## config.mk

```make
export PLATFORM = ihp-sg13g2
export DESIGN_NAME = bias_accum_ctrl
export DESIGN_NICKNAME = d
export VERILOG_FILES = /design/src/rtl/bias_accum_ctrl_pkg.sv /design/src/rtl/bias_accum_ctrl_lane.sv /design/src/rtl/bias_accum_ctrl.sv
export SDC_FILE = /design/constraint.sdc
export NUM_CORES = 1
export LEC_CHECK = 0
export ABC_AREA = 1
export BUFFER_PORTS_ARGS = -buffer_cell sg13g2_buf_2
export CORE_UTILIZATION = 39
export CTS_BUF_LIST = sg13g2_buf_8 sg13g2_buf_16
export DETAILED_ROUTE_END_ITERATION = 10
export HOLD_SLACK_MARGIN = 0.08
export PLACE_DENSITY = 0.64
export REMOVE_ABC_BUFFERS = 1
export SLEW_MARGIN = 20
export SYNTH_ARGS = -nofsm -noshare
export SYNTH_HDL_FRONTEND = slang
export SYNTH_HIERARCHICAL = 1
export SYNTH_SLANG_ARGS = --single-unit
```

## constraint.sdc

```tcl
create_clock -name clk -period 7 [get_ports clk]
set_input_delay 1.05 -clock clk [delete_from_list [all_inputs] [get_ports clk]]
set_output_delay 1.05 -clock clk [all_outputs]
set_load 0.005 [all_outputs]
```

## src/rtl/bias_accum_ctrl_pkg.sv

```systemverilog
// -----------------------------------------------------------------------------
// bias_accum_ctrl_pkg
// Shared definitions for the convolution output stage:
//   LANE_W   - signed lane width (two's complement)
//   state_e  - sequencer FSM states
//   sat_add  - W+1-bit add of two LANE_W signed values, clamped back to LANE_W
// -----------------------------------------------------------------------------
package bias_accum_ctrl_pkg;

    localparam int LANE_W = 18;

    typedef enum logic [1:0] {
        ST_IDLE  = 2'd0,
        ST_ACCUM = 2'd1,
        ST_BIAS  = 2'd2,
        ST_OUT   = 2'd3
    } state_e;

    function automatic logic signed [LANE_W-1:0] sat_add(
        input logic signed [LANE_W-1:0] a,
        input logic signed [LANE_W-1:0] b
    );
        logic signed [LANE_W:0] sum;
        sum = {a[LANE_W-1], a} + {b[LANE_W-1], b};
        // The two top bits disagree only when the true sum left the W-bit range.
        if (sum[LANE_W] != sum[LANE_W-1]) begin
            sat_add = sum[LANE_W] ? {1'b1, {(LANE_W-1){1'b0}}}
                                  : {1'b0, {(LANE_W-1){1'b1}}};
        end else begin
            sat_add = sum[LANE_W-1:0];
        end
    endfunction

endpackage

```

## src/rtl/bias_accum_ctrl_lane.sv

```systemverilog
// -----------------------------------------------------------------------------
// bias_lane_acc
// One W-bit signed saturating accumulator lane.
// Ports:
//   clk, rst_n  - clock, asynchronous active-low reset (acc cleared)
//   clr         - synchronous clear of the accumulator (wins over add_en)
//   add_en      - acc <= sat(acc + operand)
//   operand     - W-bit signed addend
//   acc         - registered accumulator value
// -----------------------------------------------------------------------------
module bias_lane_acc
    import bias_accum_ctrl_pkg::*;
#(
    parameter int W = LANE_W
) (
    input  logic                clk,
    input  logic                rst_n,
    input  logic                clr,
    input  logic                add_en,
    input  logic signed [W-1:0] operand,
    output logic signed [W-1:0] acc
);

    // Width-generic saturating add, used only when W differs from the layer width.
    function automatic logic signed [W-1:0] sat_add_w(
        input logic signed [W-1:0] a,
        input logic signed [W-1:0] b
    );
        logic signed [W:0] sum;
        sum = {a[W-1], a} + {b[W-1], b};
        if (sum[W] != sum[W-1]) begin
            sat_add_w = sum[W] ? {1'b1, {(W-1){1'b0}}} : {1'b0, {(W-1){1'b1}}};
        end else begin
            sat_add_w = sum[W-1:0];
        end
    endfunction

    logic signed [W-1:0] acc_q;
    logic signed [W-1:0] acc_d;
    logic signed [W-1:0] sum;

    generate
        if (W == LANE_W) begin : g_pkg_sat
            assign sum = sat_add(acc_q, operand);
        end else begin : g_local_sat
            assign sum = sat_add_w(acc_q, operand);
        end
    endgenerate

    always_comb begin
        acc_d = acc_q;
        if (clr) begin
            acc_d = '0;
        end else if (add_en) begin
            acc_d = sum;
        end
    end

    always_ff @(posedge clk or negedge rst_n) begin
        if (!rst_n) begin
            acc_q <= '0;
        end else begin
            acc_q <= acc_d;
        end
    end

    assign acc = acc_q;

endmodule

```

## src/rtl/bias_accum_ctrl.sv

```systemverilog
// -----------------------------------------------------------------------------
// bias_accum_ctrl
// Output-stage sequencer for one convolution layer. Per output group it
// accumulates N_CHUNKS partial-sum beats (saturating after every add), adds the
// group's bias vector for one cycle, then offers the result downstream. Runs
// N_GROUPS groups per start.
// Ports:
//   clk, rst_n          - clock, asynchronous active-low reset
//   start               - run request, honoured only in IDLE
//   in_valid/in_ready   - partial-sum beat handshake (in_ready registered)
//   in_data             - N_adder_tree packed W-bit lanes
//   bias_sel            - current group, selects the bias bank
//   bias_q              - bias vector of the selected bank
//   out_valid/out_ready - result handshake (out_valid registered)
//   out_data            - biased, saturated result lanes
//   busy                - not IDLE
//   done                - one-cycle pulse after the last group is accepted
// -----------------------------------------------------------------------------
module bias_accum_ctrl
    import bias_accum_ctrl_pkg::*;
#(
    parameter int N_adder_tree = 16,
    parameter int W            = LANE_W,
    parameter int N_CHUNKS     = 9,
    parameter int N_GROUPS     = 4,
    localparam int SEL_W       = (N_GROUPS > 1) ? $clog2(N_GROUPS) : 1,
    localparam int CHUNK_W     = (N_CHUNKS > 1) ? $clog2(N_CHUNKS) : 1
) (
    input  logic                      clk,
    input  logic                      rst_n,
    input  logic                      start,
    input  logic                      in_valid,
    output logic                      in_ready,
    input  logic [N_adder_tree*W-1:0] in_data,
    output logic [SEL_W-1:0]          bias_sel,
    input  logic [N_adder_tree*W-1:0] bias_q,
    output logic                      out_valid,
    input  logic                      out_ready,
    output logic [N_adder_tree*W-1:0] out_data,
    output logic                      busy,
    output logic                      done
);

    localparam logic [CHUNK_W-1:0] LAST_CHUNK = CHUNK_W'(N_CHUNKS - 1);
    localparam logic [SEL_W-1:0]   LAST_GROUP = SEL_W'(N_GROUPS - 1);

    state_e             state_q, state_d;
    logic [SEL_W-1:0]   group_q, group_d;
    logic [CHUNK_W-1:0] chunk_q, chunk_d;
    logic               in_ready_q, in_ready_d;
    logic               out_valid_q, out_valid_d;
    logic               busy_q, busy_d;
    logic               done_q, done_d;

    logic               lane_clr;
    logic               lane_add;
    logic               op_is_bias;

    always_comb begin
        state_d    = state_q;
        group_d    = group_q;
        chunk_d    = chunk_q;
        done_d     = 1'b0;
        lane_clr   = 1'b0;
        lane_add   = 1'b0;
        op_is_bias = 1'b0;

        case (state_q)
            ST_IDLE: begin
                if (start) begin
                    group_d  = '0;
                    chunk_d  = '0;
                    lane_clr = 1'b1;
                    state_d  = ST_ACCUM;
                end
            end
            ST_ACCUM: begin
                if (in_valid && in_ready_q) begin
                    lane_add = 1'b1;
                    if (chunk_q == LAST_CHUNK) begin
                        chunk_d = '0;
                        state_d = ST_BIAS;
                    end else begin
                        chunk_d = chunk_q + CHUNK_W'(1);
                    end
                end
            end
            ST_BIAS: begin
                lane_add   = 1'b1;
                op_is_bias = 1'b1;
                state_d    = ST_OUT;
            end
            ST_OUT: begin
                if (out_ready) begin
                    if (group_q == LAST_GROUP) begin
                        // Return bias_sel to 0 so it reads 0 while idle.
                        group_d = '0;
                        done_d  = 1'b1;
                        state_d = ST_IDLE;
                    end else begin
                        group_d  = group_q + SEL_W'(1);
                        lane_clr = 1'b1;
                        state_d  = ST_ACCUM;
                    end
                end
            end
            default: begin
                state_d = ST_IDLE;
            end
        endcase

        // Handshake/status outputs are decoded from the next state so they are
        // registered and line up with the state they describe.
        in_ready_d  = (state_d == ST_ACCUM);
        out_valid_d = (state_d == ST_OUT);
        busy_d      = (state_d != ST_IDLE);
    end

    always_ff @(posedge clk or negedge rst_n) begin
        if (!rst_n) begin
            state_q     <= ST_IDLE;
            group_q     <= '0;
            chunk_q     <= '0;
            in_ready_q  <= 1'b0;
            out_valid_q <= 1'b0;
            busy_q      <= 1'b0;
            done_q      <= 1'b0;
        end else begin
            state_q     <= state_d;
            group_q     <= group_d;
            chunk_q     <= chunk_d;
            in_ready_q  <= in_ready_d;
            out_valid_q <= out_valid_d;
            busy_q      <= busy_d;
            done_q      <= done_d;
        end
    end

    // Lane accumulators; operand is the beat in ACCUM and the bias in BIAS.
    // The accumulator holds during OUT, which keeps out_data stable.
    generate
        for (genvar i = 0; i < N_adder_tree; i++) begin : g_lane
            logic signed [W-1:0] operand;
            logic signed [W-1:0] acc;

            assign operand = op_is_bias ? bias_q[i*W +: W] : in_data[i*W +: W];

            bias_lane_acc #(
                .W(W)
            ) u_lane (
                .clk    (clk),
                .rst_n  (rst_n),
                .clr    (lane_clr),
                .add_en (lane_add),
                .operand(operand),
                .acc    (acc)
            );

            assign out_data[i*W +: W] = acc;
        end
    endgenerate

    assign in_ready  = in_ready_q;
    assign out_valid = out_valid_q;
    assign busy      = busy_q;
    assign done      = done_q;
    assign bias_sel  = group_q;

endmodule

```

## ihp-sg13g2_excerpts/config.mk

```make
# Some lines of ihp-sg13g2/config.mk
# A value set with ?= is a default, which the design's own settings replace.
export DONT_USE_CELLS += \
sg13g2_lgcp_1 \
sg13g2_sighold \
sg13g2_slgcp_1 \
sg13g2_dfrbp_2
export IO_PLACER_V ?= Metal2
export IO_PLACER_H ?= Metal3
export MIN_ROUTING_LAYER    ?= Metal2
export MAX_ROUTING_LAYER    ?= Metal5
```

## ihp-sg13g2_excerpts/tech.lef

```lef
# Some lines of ihp-sg13g2/lef/sg13g2_tech.lef
LAYER Metal2
  TYPE ROUTING ;
  DIRECTION VERTICAL ;
  PITCH 0.48 ;
  WIDTH 0.20 ;
END Metal2
LAYER Metal3
  TYPE ROUTING ;
  DIRECTION HORIZONTAL ;
  PITCH 0.42 ;
  WIDTH 0.20 ;
END Metal3
LAYER Metal4
  TYPE ROUTING ;
  DIRECTION VERTICAL ;
  PITCH 0.48 ;
  WIDTH 0.20 ;
END Metal4
LAYER Metal5
  TYPE ROUTING ;
  DIRECTION HORIZONTAL ;
  PITCH 0.42 ;
  WIDTH 0.20 ;
END Metal5
# Some lines of ihp-sg13g2/lef/sg13g2_stdcell.lef
SITE CoreSite
  CLASS CORE ;
  SIZE 0.48 BY 3.78 ;
END CoreSite
```

## ihp-sg13g2_excerpts/setRC.tcl

```tcl
# Some lines of ihp-sg13g2/setRC.tcl
# Resistance in kohm and capacitance in pF, per um of wire. Final timing uses extracted values instead.
set_layer_rc -layer Metal2 -resistance 2.53519E-03 -capacitance 1.69121E-04
set_layer_rc -layer Metal3 -resistance 1.54329E-03 -capacitance 1.82832E-04
set_layer_rc -layer Metal4 -resistance 6.31424E-04 -capacitance 1.66454E-04
set_layer_rc -layer Metal5 -resistance 6.84051E-04 -capacitance 8.57431E-05
set_wire_rc -signal -resistance 2.07259E-03 -capacitance 1.73072E-04
set_wire_rc -clock -resistance 2.48603E-03 -capacitance 1.44812E-04
```

## ihp-sg13g2_excerpts/cells.lib

```liberty
/* An excerpt, not the whole library; the values are those that the flow read. It holds, for a
   selection of cell families, the type with the most instances after synthesis (run 1). Some cells
   of the worst setup path after synthesis (run 1) are included. Delay tables are given for some
   arcs of that path, cut to the rows and columns near its slews and loads. Everything else is left
   out. */
/* ihp-sg13g2/lib/sg13g2_stdcell_typ_1p20V_25C.lib */
library (sg13g2_stdcell_typ_1p20V_25C) {
  delay_model : table_lookup;
  capacitive_load_unit (1,pf);
  leakage_power_unit : "1pW";
  time_unit : "1ns";
  voltage_unit : "1V";
  nom_temperature : 25;
  nom_voltage : 1.2;
  operating_conditions (sg13g2_stdcell_typ_1p20V_25C) {
    process : 1;
    temperature : 25;
    voltage : 1.2;
  }
  lu_table_template (TIMING_DELAY_7x7ds1) {
    variable_1 : input_net_transition;
    variable_2 : total_output_net_capacitance;
  }
  cell (sg13g2_buf_8) {
    area : 23.5872;
    pin (X) {
      direction : "output";
      function : "A";
      timing () {
        related_pin : "A";
        timing_sense : positive_unate;
        timing_type : combinational;
        cell_rise (TIMING_DELAY_7x7ds1) {
          index_1 ("0.3294, 0.6408, 1.263");
          index_2 ("0.001, 0.1872");
          values ( \
            "0.153844, 0.234287", \
            "0.202884, 0.292883", \
            "0.269509, 0.377137" \
          );
        }
      }
    }
    pin (A) {
      direction : "input";
      capacitance : 0.00856578;
    }
  }
  cell (sg13g2_dfrbpq_1) {
    area : 48.9888;
    cell_leakage_power : 510.516;
    pin (Q) {
      direction : "output";
      function : "IQ";
    }
    pin (CLK) {
      direction : "input";
      capacitance : 0.00276968;
    }
    pin (D) {
      direction : "input";
      capacitance : 0.00141962;
    }
    pin (RESET_B) {
      direction : "input";
      capacitance : 0.00508666;
    }
    ff (IQ,IQN) {
      clear : "RESET_B'";
      clocked_on : "CLK";
      next_state : "D";
    }
  }
  cell (sg13g2_inv_1) {
    area : 5.4432;
    pin (Y) {
      direction : "output";
      function : "!(A)";
      timing () {
        related_pin : "A";
        timing_sense : negative_unate;
        timing_type : combinational;
        cell_fall (TIMING_DELAY_7x7ds1) {
          index_1 ("0.0186, 0.0966, 0.174");
          index_2 ("0.001, 0.0234");
          values ( \
            "0.0198838, 0.0721482", \
            "0.0396842, 0.11785", \
            "0.0504068, 0.151895" \
          );
        }
      }
    }
    pin (A) {
      direction : "input";
      capacitance : 0.00286745;
    }
  }
  cell (sg13g2_mux2_1) {
    area : 18.144;
    cell_leakage_power : 246.339;
    pin (X) {
      direction : "output";
      function : "(!S*A0)+(S*A1)";
    }
    pin (A0) {
      direction : "input";
      capacitance : 0.00278055;
    }
    pin (A1) {
      direction : "input";
      capacitance : 0.00288461;
    }
    pin (S) {
      direction : "input";
      capacitance : 0.00505031;
    }
  }
  cell (sg13g2_nand2_1) {
    area : 7.2576;
    cell_leakage_power : 81.2456;
    pin (Y) {
      direction : "output";
      function : "!(A*B)";
    }
    pin (A) {
      direction : "input";
      capacitance : 0.00288593;
    }
    pin (B) {
      direction : "input";
      capacitance : 0.00297812;
    }
  }
  cell (sg13g2_nor2_1) {
    area : 7.2576;
    pin (Y) {
      direction : "output";
      function : "!(A+B)";
      timing () {
        related_pin : "A";
        timing_sense : negative_unate;
        timing_type : combinational;
        cell_fall (TIMING_DELAY_7x7ds1) {
          index_1 ("0.3294, 0.6408, 1.263, 2.5074");
          index_2 ("0.0234, 0.039");
          values ( \
            "0.21205, 0.267323", \
            "0.290583, 0.365769", \
            "0.400171, 0.507214", \
            "0.541828, 0.697173" \
          );
        }
      }
    }
    pin (A) {
      direction : "input";
      capacitance : 0.00304068;
    }
    pin (B) {
      direction : "input";
      capacitance : 0.00291906;
    }
  }
  cell (sg13g2_o21ai_1) {
    area : 9.072;
    pin (Y) {
      direction : "output";
      function : "!((A1+A2)*B1)";
      timing () {
        related_pin : "A1";
        timing_sense : negative_unate;
        timing_type : combinational;
        cell_rise (TIMING_DELAY_7x7ds1) {
          index_1 ("0.0186, 0.0966");
          index_2 ("0.0648, 0.108, 0.18");
          values ( \
            "0.508018, 0.804765, 1.29807", \
            "0.540956, 0.837477, 1.33134" \
          );
        }
      }
    }
    pin (A1) {
      direction : "input";
      capacitance : 0.00337155;
    }
    pin (A2) {
      direction : "input";
      capacitance : 0.0033406;
    }
    pin (B1) {
      direction : "input";
      capacitance : 0.00320963;
    }
  }
}
```

Use of the excerpt's cells after synthesis (run 1)
- instances and area (cell type ; number ; area of all instances (µm²)):
    nand2_1 ; 1484 ; 10770.3
    dfrbpq_1 ; 300 ; 14696.6
    mux2_1 ; 288 ; 5225.5
    inv_1 ; 253 ; 1377.1
    nor2_1 ; 212 ; 1538.6
    o21ai_1 ; 68 ; 616.9
    buf_8 ; 34 ; 802.0
    types not in the excerpt (21) ; 1639 ; 18809.8
    all cells ; 4278 ; 53836.8

Slew, load and delay along the worst setup path after synthesis (run 1)
No wires, ideal clock.
- kind: input-to-reg
- input arrival: 1.0500 ns
- arcs (cell type ; timing arc ; edges ; input transition (ns) ; fanout ; output load (pF) ; cell delay (ns)):
    inv_1 ; A -> Y ; rise -> fall ; 0.0000 ; 1 ; 0.0033 ; 0.0198
    o21ai_1 ; A1 -> Y ; fall -> rise ; 0.0135 ; 32 ; 0.0964 ; 0.7228
    nor2_1 ; A -> Y ; rise -> fall ; 0.9565 ; 10 ; 0.0278 ; 0.3721
    nor2_1 ; B -> Y ; fall -> rise ; 0.2817 ; 9 ; 0.0327 ; 0.3352
    buf_8 ; A -> X ; rise -> rise ; 0.3439 ; 10 ; 0.0595 ; 0.1816
    nand2_2 ; B -> Y ; rise -> fall ; 0.0552 ; 1 ; 0.0055 ; 0.0551
    nand2_2 ; A -> Y ; fall -> rise ; 0.0325 ; 1 ; 0.0014 ; 0.0244
- data arrival time: 2.7611 ns
- data required time: 6.8808 ns
- setup slack: 4.1197 ns

==> results_dict.tcl, run 1 <==
set metrics [dict create \
    cts.clk_slew.worst_paths_ps 30 \
    dieArea_um2 165300 \
    wirelength_metal2_um 68480 \
    period_needed_ps 3845 \
    place.gp.congestion 0.6050 \
    drtPass1Iterations 5 \
    rsz0062_at_grt "no" \
    initial_core_util_pct 39.57 \
    cts_resized 0 \
    endpoint_kind "flip-flop" \
    dr_wl_metal3_um 59990 \
    worst_pin_slew_ps 567.0 \
    hp-class "flip-flop to flip-flop" \
    cts-root-buf "buf_16" \
    ys.flop_type "dfrbpq_1" \
    r2r-end "g_lane[8].u_lane/acc[12]$_DFFE_PN0P_" \
    fin_nets 5917 \
    io_pins 875 \
    cts_buffers 47 \
    setup_violations 0 \
    hold_violations 0 \
    grt_pass1_wl_um 194700 \
    outcome "complete, no violations" \
    holdPathStages 2 \
    num_rows 97 \
    grt_max_degree 9 \
    areaGrowthSynthToFinish_pct 17.89 \
    min_from "bias_sel[1]$_DFFE_PN0P_" \
    antenna_found_initial 0 \
    cts_tree "built" \
    fin_crit_sh_pct 54.92 \
    netlist_instances 4278 \
    hold_buffers 0 \
    cp_common_cell "nand2_2" \
    cp_data_required_time_ps 7160 \
    clk_path_buf_depth 3 \
    min_to "bias_sel[1]$_DFFE_PN0P_" \
    final.setup_skew_ps 9.403 \
    portBuffers 874 \
    p_leak_nw 4896 \
    startpoint_type "flip-flop" \
    well_tap_count 0 \
    avgSynthCellArea_um2 12.58 \
    die_w_um 406.5 \
    clk_latency_ps 280 \
    core_um2 136000 \
    synth-seq-cells 300 \
    synth_area_um2 53840 \
    fmax_ghz 0.2601 \
    worstPathMaxFanout 8 \
    rr_worst_depth 31 \
    wl_metal4_um 2338 \
    post_drt_via_cell_ratio 5.269 \
    setup_tns_ps 0 \
    grt_pass1_vias 28575 \
    crit_slowest_cell "buf_1" \
    yosysSeqAreaShare_pct 27.30 \
    cts_setup_buffers 0 \
    crit_start "state_q[0]$_DFF_PN0_" \
    cts.sinks 300 \
    hpwl_um 111700 \
    drcViolationCount 0 \
    drt-total-wl_um 130800 \
    dieHeight_um 406.5 \
    critical_path_class "flip-flop to flip-flop" \
    r2r_slack_ps 3160 \
    max_cap_viol_count 0 \
    relSlewSlack_pct 77.39 \
    antenna_left 0 \
    layout-drive-gt1-share_pct 31.82 \
    vias 28122 \
    peakVddDrop_v 0.01097 \
    grt.total_usage_pct 9.866 \
    rr_startpoint "state_q[0]$_DFF_PN0_" \
    fanout_violations 0 \
    wl_per_cell_um 24.51 \
    final_cell_area_um2 63470 \
    ys_warn_count 19 \
    ys_types 28 \
    placed_cell_area_um2 61230 \
    drt_iter0_drc 1177 \
    drv_slew 0 \
    powerDensity_nw_per_um2 191.0 \
    max_stage_delay_ps 320 \
    overflow 0 \
    htreeDepth 3 \
    antenna_cells 0 \
    worstPathArrival_ps 4010 \
]
## report_power, final
part           internal [mW]  switching (mW)  total, mW
Combinational           2.76            3.65       6.42
Sequential              3.56           0.573       4.13
Clock                   1.02           0.552       1.58
Total                   7.34            4.78       12.1
## cell usage in the layout (no fill, tap or decap), types with 49 or more instances in the layout
cell and count:
xnor2_1 129, inv_1 253, nand2_2 755, or2_1 128, nor2b_1 97, buf_1 232
nor2_1 212, o21ai_1 68, xor2_1 160, mux2_1 288, buf_2 874, nand2_1 1484
dfrbpq_1 300, buf_16 49, nand3_1 119, a21oi_1 85
## flip-flops by register name, indices dropped and copies added (netlist names)
signal and count:
g_lane.u_lane/acc 288, chunk_q 4, bias_sel 2, state_q 2, busy 1, done 1
in_ready 1, out_valid 1
## synthesized netlist by cell type (7+ instances only)
| cell type | count | area share (%) |
|---|---|---|
| buf_4 | 7 | 0.19 |
| a21oi_1 | 85 | 1.4 |
| a21o_1 | 16 | 0.38 |
| o21ai_1 | 68 | 1.1 |
| buf_8 | 34 | 1.5 |
| nand2_2 | 755 | 15 |
| mux2_1 | 288 | 9.7 |
| xnor2_1 | 129 | 3.5 |
| a21oi_2 | 16 | 0.43 |
| nor2b_1 | 97 | 1.6 |
| nand2_1 | 1484 | 20 |
| nand2b_1 | 33 | 0.56 |
| dfrbpq_1 | 300 | 27 |
| buf_2 | 17 | 0.29 |
| buf_1 | 16 | 0.22 |
| xor2_1 | 160 | 4.3 |
| buf_16 | 23 | 1.9 |
| nand3_1 | 119 | 2.0 |
| and2_1 | 32 | 0.54 |
| nor2_1 | 212 | 2.9 |
| or2_1 | 128 | 2.2 |
| inv_1 | 253 | 2.6 |
## cell families after synthesis
logic type / count (synthesis) / share of synthesized area, %
simple gates: 2863 / 45.09
buf+inv: 352 / 6.710
flops: 300 / 27.30
xor+xnor: 289 / 7.792
mux: 288 / 9.706
compound gates: 186 / 3.407
## worst max-delay path by stage
stage | endpoint | slack, ps | cells past startpoint
after global routing | g_lane[13].u_lane/acc[10]$_DFFE_PN0P_ | 2700 | 33
after CTS | g_lane[13].u_lane/acc[3]$_DFFE_PN0P_ | 3070 | 33
final | g_lane[8].u_lane/acc[12]$_DFFE_PN0P_ | 3160 | 31
after floorplan | g_lane[0].u_lane/acc[17]$_DFFE_PN0P_ | 1020 | 6
after detailed placement | g_lane[13].u_lane/acc[5]$_DFFE_PN0P_ | 3080 | 33
after global placement | g_lane[8].u_lane/acc[12]$_DFFE_PN0P_ | 3180 | 31
## stage by stage
stage                     total power [mW]  worst slack [ps]  cells  hold slack (ps)  utilization, %
after floorplan                      8.645              1019   4181            285.7               -
after global placement               10.51              3183   5287            299.9           45.01
after detailed placement             10.59              3079   5287            303.5           45.01
after CTS                            12.20              3069   5337            311.9           46.65
after global routing                 13.10              2705   5337            326.2           46.65
final                                12.12              3155   5337            307.5           46.65
## final cells by class
class | instances | area, um^2
clock buffers | 49 | 2223
clock inverters | 1 | 10.89
multi-input cells | 3626 | 35530
fillers | 8556 | 72580
repair buffers | 1106 | 9613
flip-flops and latches | 300 | 14700
inverters | 255 | 1395
## layer usage
metal / up-vias / part of all wire, % / track usage [%]
Metal1: 15563 / - / -
Metal2: 12304 / 52 / 23.16
Metal3: 255 / 46 / 16.73
Metal4: 0 / 1.8 / 0.1087
Metal5: - / 0 / 0
## critical path: cells and delay by family (launching register included)
family | cells | cell delay [ps]
buffers and inverters | 10 | 1910
AND/OR/NAND/NOR | 20 | 1370
flip-flops | 1 | 230
multiplexers | 1 | 220
Note: power is estimated with default switching activity, not from simulation.
==> run 2, diff against run 1 <==
Clock period 7 ns to 3.9 ns, I/O delays scaled along.
==> results_dict.tcl, run 2 (synthesis gave the netlist of run 1 again) <==
set metrics [dict create \
    worstPathArrival_ps 3480 \
    layout-drive-gt1-share_pct 31.94 \
    fillers 8544 \
    drt_iter0_drc 1027 \
    routed.top_layer "Metal4" \
    p_sw_mw 8.551 \
    antenna_cells 0 \
    crit_path_end "g_lane[8].u_lane/acc[8]$_DFFE_PN0P_" \
    endpoint_kind "flip-flop" \
    antenna_left 0 \
    fin_nets 5928 \
    clk_path_buf_depth 3 \
    cts_setup_buffers 0 \
    max_flop_register "g_lane.u_lane/acc" \
    max_stage_delay_ps 290 \
    portBuffers 874 \
    mostFrequentLayoutCells "nand2_1, buf_2, nand2_2, dfrbpq_1, mux2_1" \
    grt_max_degree 9 \
    period_needed_ps 3311 \
    fin_crit_sh_pct 84.91 \
    final_util_pct 46.74 \
    hold_buffers 0 \
    critical_path_class "flip-flop to flip-flop" \
    cp_data_required_time_ps 4060 \
    wirelength_metal2_um 68290 \
    setup_tns_ps 0 \
    num_rows 97 \
    reg_top3 "g_lane.u_lane/acc x288, chunk_q x4" \
    fanout_violations 0 \
    largest_register_ffs 288 \
    hold_violations 0 \
    wl_per_cell_um 24.36 \
    rr_worst_depth 31 \
    r2r-end "g_lane[8].u_lane/acc[8]$_DFFE_PN0P_" \
    place.gp.congestion 0.6075 \
    initial_core_util_pct 39.57 \
    cts.clk_slew.worst_paths_ps 20 \
    cts-root-buf "buf_16" \
    vias 28119 \
    antenna_found_initial 0 \
    outcome "complete, no violations" \
    pwr-share-clk_pct 12.9 \
    io_pins 875 \
    final_cell_area_um2 63580 \
    pwr-share-comb_pct 53.0 \
    placed_cell_area_um2 61350 \
    cts_buffers 47 \
    cts.sinks 300 \
    drt-total-wl_um 130300 \
    p_total_mw 21.74 \
    setup_violations 0 \
    crit_start "state_q[1]$_DFF_PN0_" \
    cts_resized 0 \
    rr_startpoint "state_q[1]$_DFF_PN0_" \
    relSlewSlack_pct 71.54 \
    well_tap_count 0 \
    grt_pass1_wl_um 194900 \
    multi_input_area_um2 35530 \
    drv_slew 0 \
    fmax_ghz 0.3020 \
    max_cap_viol_count 0 \
    peakVddDrop_v 0.01822 \
    post_drt_via_cell_ratio 5.258 \
    final-seq-area_um2 14700 \
    dieArea_um2 165300 \
    rsz0062_at_grt "no" \
    cts_tree "built" \
    startpoint_type "flip-flop" \
    overflow 0 \
    wl_metal4_um 1869 \
    r2r_slack_ps 590 \
    powerDensity_nw_per_um2 341.8 \
    internal-power_mw 13.18 \
    clk_latency_ps 280 \
    grt_pass1_vias 28917 \
    worst_pin_slew_ps 713.6 \
    areaGrowthSynthToFinish_pct 18.10 \
    dieHeight_um 406.5 \
    hpwl_um 111300 \
    drtPass1Iterations 5 \
    seqPwrFrac_pct 34.1 \
    worstPathMaxFanout 8 \
    layout_commonest_cell "nand2_1" \
    dr_wl_metal3_um 60110 \
    sw_frac_of_total_pct 39.34 \
    crit_slowest_cell "nand2_2" \
    core_um2 136000 \
    grt.total_usage_pct 9.846 \
    die_w_um 406.5 \
    cp_common_cell "nand2_2" \
    p_leak_nw 4894 \
    hp-class "flip-flop to flip-flop" \
    final.setup_skew_ps 9.329 \
    htreeDepth 3 \
    drcViolationCount 0 \
]
[run 2: cell types whose count changed in the layout (fill, tap and decap cells not counted)]
cell | previous run | this run
buf_1 | 232 | 233
buf_2 | 874 | 882
buf_4 | 0 | 1
buf_8 | 0 | 1
[run 2: how the worst min path moves through the flow]
stage	end	slack (ps)	cells past startpoint	start
final	chunk_q[1]$_DFFE_PN0P_	310	2	chunk_q[1]$_DFFE_PN0P_
after global routing	g_lane[7].u_lane/acc[11]$_DFFE_PN0P_	330	2	g_lane[7].u_lane/acc[11]$_DFFE_PN0P_
after CTS	g_lane[7].u_lane/acc[11]$_DFFE_PN0P_	320	2	g_lane[7].u_lane/acc[11]$_DFFE_PN0P_
after detailed placement	g_lane[7].u_lane/acc[11]$_DFFE_PN0P_	310	2	g_lane[7].u_lane/acc[11]$_DFFE_PN0P_
after global placement	chunk_q[1]$_DFFE_PN0P_	300	2	chunk_q[1]$_DFFE_PN0P_
after floorplan	bias_sel[1]$_DFFE_PN0P_	290	2	bias_sel[1]$_DFFE_PN0P_
[run 2: layout make-up]
| class | count | area share, % |
|---|---|---|
| clock inverters | 1 | 0.01712 |
| inverters | 255 | 2.194 |
| repair buffers | 1117 | 15.30 |
| flip-flops and latches | 300 | 23.11 |
| multi-input cells | 3626 | 55.88 |
| clock buffers | 49 | 3.496 |
[run 2: power groups by stage]
stage	registers (mW)	clock network [mW]	logic, mW
global placement	7.43	0	11.4
floorplan	7.15	0	8.37
global route	7.60	2.98	12.9
CTS	7.44	2.86	11.6
finish	7.41	2.81	11.5
detailed placement	7.46	0	11.6
[run 2: routing by layer]
metal,global-route usage (%),vias to the layer above
Metal5,0,-
Metal4,0.06822,0
Metal3,16.94,269
Metal2,22.85,12253
Metal1,-,15597
[run 2: worst max-delay path: cells and delay by family (launching register included)]
family	cells	cell delay (ps)
flops	1	240
buf+inv	8	1210
mux	1	180
simple gates	22	1580
[run 2: through the flow]
step	std cells	hold WS, ps	worst slack, ps
3_5_place_dp	5298	308.5	467.3
2_1_floorplan	4181	285.7	-2081
6_report	5348	312.8	588.5
5_1_grt	5348	334.1	124.9
3_3_place_gp	5298	302.2	569.2
4_1_cts	5348	316.8	463.5
==> run 3, diff against run 2 <==
Settings changed: ABC_AREA 1 to 0.
Clock period 3.9 ns to 2.9 ns, I/O delays scaled along.
==> results_dict.tcl, run 3 <==
set metrics [dict create \
    outcome "complete, no violations" \
    initial_core_util_pct 39.52 \
    drtPass1Iterations 5 \
    drcViolationCount 0 \
    hold_violations 0 \
    grt_pass1_wl_um 269500 \
    cts-root-buf "buf_16" \
    p_total_mw 30.99 \
    wl_metal4_um 6388 \
    clk_path_buf_depth 3 \
    placed_cell_area_um2 72520 \
    antenna_cells 0 \
    fanout_violations 0 \
    synthXorXnorAreaFrac_pct 8.042 \
    avgSynthCellArea_um2 13.08 \
    ys.flop_type "dfrbpq_1" \
    drt-total-wl_um 178000 \
    core_um2 168500 \
    num_rows 108 \
    cp_data_required_time_ps 3060 \
    relSlewSlack_pct 82.39 \
    yosysTopAreaCell "dfrbpq_1" \
    fin_nets 6914 \
    rsz0062_at_grt "yes" \
    startpoint_type "flip-flop" \
    yosysSeqAreaShare_pct 22.07 \
    worst_pin_slew_ps 441.7 \
    hold_ws_ps 345.0 \
    yosysMostFrequentCell "nand4_1" \
    portBuffers 874 \
    hp-class "flip-flop to flip-flop" \
    vias 41259 \
    dr_wl_metal3_um 78460 \
    critical_path_class "flip-flop to flip-flop" \
    endpoint_kind "flip-flop" \
    areaGrowthSynthToFinish_pct 13.55 \
    synth_commonest_cells "nand4_1, nor2_1, a21oi_1, nand3_1, nand2_1" \
    synth-seq-cells 300 \
    synth_area_leaders "dfrbpq_1, nand4_1, mux2_1" \
    well_tap_count 0 \
    period_needed_ps 2736 \
    layout-drive-gt1-share_pct 18.94 \
    post_drt_via_cell_ratio 6.513 \
    dieArea_um2 200900 \
    powerDensity_nw_per_um2 409.8 \
    final_util_pct 44.88 \
    hpwl_um 147000 \
    worstPathMaxFanout 8 \
    setup_violations 0 \
    dieHeight_um 448.3 \
    grt.total_usage_pct 10.84 \
    drt_iter0_drc 2498 \
    synthMuxAreaShare_pct 8.281 \
    worstPathArrival_ps 2900 \
    reg_top3 "g_lane.u_lane/acc x288, chunk_q x4" \
    ys_types 37 \
    clk_latency_ps 290 \
    grt_pass1_vias 39791 \
    synthSimpleGateAreaFrac_pct 34.12 \
    cts_tree "built" \
    place.gp.congestion 0.6193 \
    io_pins 875 \
    die_w_um 448.3 \
    grt_max_degree 9 \
    max_cap_viol_count 0 \
    fmax_ghz 0.3656 \
    overflow 0 \
    drv_slew 0 \
    antenna_left 0 \
    p_leak_nw 6167 \
    max_flop_register "g_lane.u_lane/acc" \
    htreeDepth 3 \
    mostFrequentLayoutCells "buf_2, nand4_1, nor2_1, buf_1, nand3_1" \
    final.setup_skew_ps 11.97 \
    fin_crit_sh_pct 94.33 \
    cts.clk_slew.worst_paths_ps 30 \
    antenna_found_initial 0 \
    synth_comb_area_leader "simple AND/OR/NAND/NOR gates" \
    peakVddDrop_v 0.02367 \
    dp_cells 6199 \
    synth_compound_gate_area_share_pct 16.10 \
    cts_buffers 47 \
    layout_commonest_cell "buf_2" \
    final_cell_area_um2 75630 \
    fin_cells 6335 \
    ys_warn_count 19 \
    wl_per_cell_um 28.10 \
    synth_top_area_share_pct 22.07 \
    cts.sinks 300 \
    wirelength_metal2_um 93160 \
    largest_register_ffs 288 \
    synth_area_um2 66610 \
    netlist_instances 5094 \
]
==> run 3: cell types whose count changed after synthesis, moves of 98 or more <==
| cell | delta |
|---|---|
| xnor2_1 | +191 |
| nand2_1 | -1079 |
| xor2_1 | -111 |
| nand3_1 | +287 |
| and2_1 | +98 |
| a21o_1 | +129 |
| nor2_1 | +320 |
| o21ai_1 | +273 |
| nand4_1 | +576 |
| a21oi_1 | +321 |
| nand2_2 | -755 |
==> run 3: kinds of logic (layout without fill, tap and decap cells) <==
group / Yosys count / after routing
AND/OR/NAND/NOR: 2500 / 2500
AO/OA/AOI/OAI: 1053 / 1053
buffers and inverters: 568 / 1809
XOR/XNOR: 369 / 369
multiplexers: 304 / 304
flip-flops: 300 / 300
==> run 3: power by group <==
part           switching, mW  internal (mW)
clock                   1.38           2.48
combinational           9.85           7.22
sequential              1.77           8.28
==> run 3: path summary, 6_finish.rpt <==
path                            slack [ps]  cells after the start                                 from                                    to
worst max-delay path                   160                     16                 state_q[0]$_DFF_PN0_   g_lane[0].u_lane/acc[3]$_DFFE_PN0P_
max in group asynchronous             1660                      4                                rst_n  g_lane[9].u_lane/acc[10]$_DFFE_PN0P_
worst max register to register         160                     16                 state_q[0]$_DFF_PN0_   g_lane[0].u_lane/acc[3]$_DFFE_PN0P_
worst min-delay path                   340                      2  g_lane[2].u_lane/acc[9]$_DFFE_PN0P_   g_lane[2].u_lane/acc[9]$_DFFE_PN0P_
min in group asynchronous              600                      2                                rst_n   g_lane[0].u_lane/acc[8]$_DFFE_PN0P_
worst min register to register         340                      2  g_lane[2].u_lane/acc[9]$_DFFE_PN0P_   g_lane[2].u_lane/acc[9]$_DFFE_PN0P_
==> run 3: cell type report <==
| type | count | area [um^2] |
|---|---|---|
| Clock buffer | 50 | 2246 |
| Inverter | 260 | 1415 |
| Clock inverter | 1 | 5.443 |
| Sequential cell | 300 | 14700 |
| Fill cell | 10602 | 92890 |
| Timing Repair Buffer | 1498 | 12870 |
| Multi-Input combinational cell | 4226 | 44400 |
==> run 3: metal layers <==
layer	vias to the layer above	part of all wire, %	track usage, %
Metal1	20972	-	-
Metal4	4	3.6	0.1879
Metal2	19249	52	26.59
Metal3	1034	44	17.40
Metal5	-	0.0073	0
==> run 3: critical path: stages (launching register included) <==
cell and delay [ps]:
dfrbpq_1 170, nand2b_2 110, buf_8 110, buf_4 130
buf_2 130, mux2_1 260, xnor2_1 140, nor4_2 210
a21oi_1 110, o21ai_1 70, nand4_1 310, buf_1 150
o21ai_1 130, a21o_2 210, buf_1 170, nand4_1 140
nand4_1 70
==> run 3: per-stage QoR <==
step	worst slack (ps)	TNS [ps]
after floorplan	-8523	-2432980
after global placement	37.25	0
after detailed placement	-22.47	-127.5
after CTS	2.033	0
after global routing	-67.90	-1013
final	164.5	0
==> run 3: repair_timing <==
item | in CTS | in global routing
resized for setup | 0 | 68
pin swaps | 7 | 43
setup endpoints to repair | 30 | 258
hold buffers | 0 | 0
setup buffers | 17 | 68
gates cloned | 0 | 0
